File: config.mk
export PLATFORM = asap7
export DESIGN_NAME = mem_responder
export DESIGN_NICKNAME = d
export VERILOG_FILES = /design/src/rtl/mem_responder.sv
export SDC_FILE = /design/constraint.sdc
export NUM_CORES = 2
export LEC_CHECK = 0
export ABC_AREA = 1
export BUFFER_PORTS_ARGS = -buffer_cell BUFx2_ASAP7_75t_R
export CELL_PAD_IN_SITES_DETAIL_PLACEMENT = 0
export CELL_PAD_IN_SITES_GLOBAL_PLACEMENT = 1
export CORE_UTILIZATION = 50
export CORNER = BC
export DETAILED_ROUTE_END_ITERATION = 16
export PLACE_DENSITY = 0.8
export REMOVE_ABC_BUFFERS = 1
export SYNTH_ARGS = -nofsm -noshare
export SYNTH_HDL_FRONTEND = slang
export SYNTH_SLANG_ARGS = --single-unit
File: constraint.sdc
# times in ps, capacitances in fF
create_clock -name clk -period 390 [get_ports clk]
set_input_delay 97.5 -clock clk [delete_from_list [all_inputs] [get_ports clk]]
set_output_delay 97.5 -clock clk [all_outputs]
set_load 1 [all_outputs]
File: src/rtl/mem_responder.sv
`default_nettype none
// ============================================================================
// mem_responder: unified-RAM memory responder with req/ack handshake,
// fixed wait states and a side-load port for preloading before CPU release.
// Revision: 1.0
// ============================================================================
module mem_responder #(
  parameter int ADDR_W      = 8,
  parameter int DATA_W      = 8,
  parameter int WAIT_CYCLES = 2
) (
  input  logic              clk,
  input  logic              reset,
  input  logic              req,
  input  logic              we,
  input  logic [ADDR_W-1:0] addr,
  input  logic [DATA_W-1:0] wdata,
  output logic [DATA_W-1:0] rdata,
  output logic              ack,
  output logic              busy,
  input  logic              load_en,
  input  logic [ADDR_W-1:0] load_addr,
  input  logic [DATA_W-1:0] load_data
);

  localparam logic [3:0] c_wait_cycles = 4'(WAIT_CYCLES);

  typedef enum logic [1:0] {
    ST_IDLE = 2'd0,
    ST_WAIT = 2'd1,
    ST_RESP = 2'd2
  } state_t;

  state_t            r_state;
  logic              r_we;
  logic [ADDR_W-1:0] r_addr;
  logic [DATA_W-1:0] r_wdata;
  logic [3:0]        r_cnt;
  logic [DATA_W-1:0] r_mem [0:(1<<ADDR_W)-1];

  logic              w_mem_we;
  logic [ADDR_W-1:0] w_mem_addr;
  logic [DATA_W-1:0] w_mem_wdata;

  // Single RAM write port shared by store commit (end of RESP) and side load.
  always_comb begin
    w_mem_we    = 1'b0;
    w_mem_addr  = load_addr;
    w_mem_wdata = load_data;
    if (r_state == ST_RESP && r_we) begin
      w_mem_we    = 1'b1;
      w_mem_addr  = r_addr;
      w_mem_wdata = r_wdata;
    end else if (r_state == ST_IDLE && !req && load_en) begin
      w_mem_we    = 1'b1;
    end
  end

  always_ff @(posedge clk) begin
    if (reset && w_mem_we) begin
      r_mem[w_mem_addr] <= w_mem_wdata;
    end
  end

  always_ff @(posedge clk) begin
    if (!reset) begin
      r_state <= ST_IDLE;
      ack     <= 1'b0;
      busy    <= 1'b0;
      rdata   <= '0;
      r_cnt   <= 4'd0;
      r_we    <= 1'b0;
      r_addr  <= '0;
      r_wdata <= '0;
    end else begin
      case (r_state)
        ST_IDLE: begin
          if (req) begin
            r_we    <= we;
            r_addr  <= addr;
            r_wdata <= wdata;
            r_cnt   <= 4'd0;
            busy    <= 1'b1;
            if (c_wait_cycles == 4'd0) begin
              // No wait states: read straight from the live address.
              r_state <= ST_RESP;
              ack     <= 1'b1;
              if (!we) rdata <= r_mem[addr];
            end else begin
              r_state <= ST_WAIT;
            end
          end
        end
        ST_WAIT: begin
          r_cnt <= r_cnt + 4'd1;
          if (r_cnt + 4'd1 == c_wait_cycles) begin
            r_state <= ST_RESP;
            ack     <= 1'b1;
            if (!r_we) rdata <= r_mem[r_addr];
          end
        end
        ST_RESP: begin
          r_state <= ST_IDLE;
          ack     <= 1'b0;
          busy    <= 1'b0;
          r_cnt   <= 4'd0;
        end
        default: begin
          r_state <= ST_IDLE;
          ack     <= 1'b0;
          busy    <= 1'b0;
        end
      endcase
    end
  end

endmodule
`default_nettype wire

==> flow_summary.yaml <==
synthesis:
  synth_top_area_share_pct: 40.8
  synthAdderAreaFrac_pct: 0
  synth_comb_area_leader: "compound AO/OA/AOI/OAI gates"
  ys_types: 38
  synth_simple_gate_area_share_pct: 20.3
  synthArstFlopShare_pct: 0
  syn_area_um2: 1490
  ys_warn_count: 1
  seq_area_frac_synth_pct: 40.8
  synth_largest_area_cell: "DFFHQNx1"
  ys_ff_latch: 2081
  synth_xor_area_share_pct: 0
  synthFlopType: "DFFHQNx1"
  synth-compound-area-share_pct: 31.4
  yosys-top-cells-area: "DFFHQNx1, AO21x1, NOR2x1, OA21x2, OAI21x1"
  syn_area_per_cell_um2: 0.129
  syn_inst: 11500
timing:
  slew_viol_final: 0
  tns_ps: 0
  rsz0062_at_grt: "false"
  max_freq_ghz: 2.68
  fin_crit_ps: 373
  clock_skew_ps: 17.4
  setup_viol: 0
  period_share_pct: 95.6
  slew_headroom_pct: 24.3
  max_slew.worst_pin.slew_ps: 242
  hold_viol: 0
floorplanning:
  start_util_pct: 50.3
  dieArea_um2: 3200
  num_rows: 201
  core_region_area_um2: 2960
  dieHeight_um: 56.5
  io_pins: 47
  die_w_um: 56.5
setup_path:
  rr_endpoint: "rdata[2]"
  crit_end: "rdata[2]"
  path_class: "reg -> reg"
  r2r_slack_ps: 17
  critPathMaxFanout: 36
  end_kind: "register"
  start_kind: "register"
  worstReg2RegStart: "r_addr[0]"
  critPathLaunch: "r_addr[0]"
  worstPathArrival_ps: 463
  r2r_cells: 14
  critPathRequiredTime_ps: 481
pwr:
  ir_worst_vdd_uv: 7780
  p_total_mw: 19.2
  leakage_nw: 993
  powerDensity_nw_per_um2: 12600
run:
  cap_viol_max_count: 0
routing:
  first_pass_iters: 7
  antenna_left: 0
  viasPerCell: 8.52
  num_vias: 100000
  wl_m4_um: 3890
  wl_per_cell_um: 3.17
  drc: 0
  drt-total-wl_um: 37300
  wl_m2_um: 14400
  route.m3.wl_um: 18400
  drt_iter0_markers: 1762
layout:
  diodes: 0
  area_growth_syn_to_layout_pct: 2.55
  drive_gt1_share_pct: 19.0
  fillCellCount: 14400
  fin_cells: 11800
  fin_util_pct: 51.6
  nets: 11100
clocking:
  numCtsBuffers: 112
  path_clk_slew_ps: 19
  cts_resized: 0
  tritoncts: "built"
  htree_levels: 3
  clock-sinks: 2081
  clockBufferDepth: 4
  clk_latency_ps: 107
  post-cts-setup-buffers: 0
  cts-root-buf: "BUFx16f"
status:
  status: "finished clean"
placed_design:
  io_buffers: 46
  gp_congestion: 0.593
  placed_cells: 11500
  dp_hpwl_um: 23600
global_routing:
  grt_max_degree: 81
  track_usage_pct: 13.5
  grt.overflow.total: 0
  grt_pass1_wl_um: 53800
  grt_pass1_vias: 85900
min_path:
  min_path_type: "in -> reg"
## cell usage in the layout, fill, tap and decap left out, types with 10 or more instances in the layout
cell type,Yosys,layout
NOR2x2,183,183
INVx2,9,10
INVx1,453,439
OAI22x1,17,17
OA211x2,10,10
OAI21x1,752,752
AND2x2,59,59
NAND2x2,52,52
BUFx24,0,117
BUFx6f,78,132
BUFx3,83,217
AND2x4,15,15
BUFx12,0,26
NAND2x1,647,647
DFFHQNx1,2081,2075
AND3x1,42,42
BUFx4f,102,13
AO21x2,99,99
OA21x2,905,905
OR2x2,123,123
AOI21x1,594,594
AO21x1,2305,2305
INVx3,11,36
NOR2x1,2126,2126
BUFx2,647,79
## worst min-delay path by stage
stage,start,to,slack [ps],depth (start not counted)
finish,wdata[7],r_wdata[7],20,3
global placement,r_mem[197][4],r_mem[197][4],44,2
global route,wdata[7],r_wdata[7],14,3
floorplan,r_mem[161][2],r_mem[161][2],43,2
CTS,wdata[7],r_wdata[7],0.03,3
detailed placement,r_mem[229][3],r_mem[229][3],44,2
## what timing repair did
item,in CTS,in global routing
endpoints found under the hold margin,17,0
setup endpoints to repair,0,0
hold buffers,22,0
## per-stage QoR
step / hold WS [ps] / area (µm²) / setup WS, ps
after global placement: 43.8 / 1460 / 27.1
after detailed placement: 43.9 / 1460 / 27.1
after floorplan: 43.0 / 1400 / -19180
after CTS: 0.0335 / 1530 / 40.4
after global routing: 13.7 / 1530 / 12.8
final: 20.5 / 1530 / 17.3
## synth_stat cells (6+ instances only)
master	number
AND2x2	59
AND2x4	15
AND3x1	42
AO21x1	2305
AO21x2	99
AOI211x1	7
AOI21x1	594
AOI22x1	6
BUFx12f	34
BUFx2	647
BUFx3	83
BUFx4	17
BUFx4f	102
BUFx5	12
BUFx6f	78
DFFHQNx1	2081
INVx1	453
INVx2	9
INVx3	11
NAND2x1	647
NAND2x2	52
NOR2x1	2126
NOR2x2	183
OA211x2	10
OA21x2	905
OAI21x1	752
OAI22x1	17
OR2x2	123
## critical path, cell delays in order (launching register included)
cell,delay [ps]
DFFHQNx3,61
INVx3,33
BUFx6f,30
BUFx6f,21
BUFx6f,30
OAI21x1,14
OA21x2,20
NAND2x1,9
AOI21x1,13
OAI21x1,16
NAND2x1,14
NAND2x1,10
NAND2x1,13
AOI21x1,9
AOI21x1,12
## routing by layer
metal | global-route usage (%) | part of all wire (%)
M4 | 2.50 | 10
M6 | 0 | 0
M3 | 28.2 | 49
M5 | 1.58 | 1.5
M7 | 0 | 0
M2 | 33.2 | 39
## flip-flops by register name, indices dropped and copies added, names as in the netlist
register	flops
ack	1
busy	1
r_addr	8
r_cnt	4
r_mem	2048
r_state	2
r_wdata	8
r_we	1
rdata	8
## area by class of cell
type / count / area, µm² / area share [%]
Inverter: 476 / 21.8 / 1.43
Clock buffer: 175 / 62.0 / 4.07
Sequential cell: 2081 / 607 / 39.8
Timing Repair Buffer: 418 / 43.6 / 2.86
Tap cell: 605 / 17.6 / 1.16
Clock inverter: 29 / 3.89 / 0.255
Multi-Input combinational cell: 7967 / 769 / 50.4
## report_power, final
group / switching (mW) / internal [mW] / leakage [nW] / total [mW]
Clock: 3.04 / 4.80 / 65.7 / 7.84
Combinational: 1.78 / 1.15 / 656 / 2.93
Sequential: 0.142 / 8.31 / 272 / 8.45
Total: 4.96 / 14.3 / 993 / 19.2
## cells by family (layout without fill, tap and decap cells)
kind of cell           Yosys count  in the layout
buffers and inverters         1449           1098
and+or+nand+nor               3267           3267
AOI/OAI and AO/OA             4700           4700
DFF                           2081           2081
No activity file was read; power rests on OpenSTA's default activity.
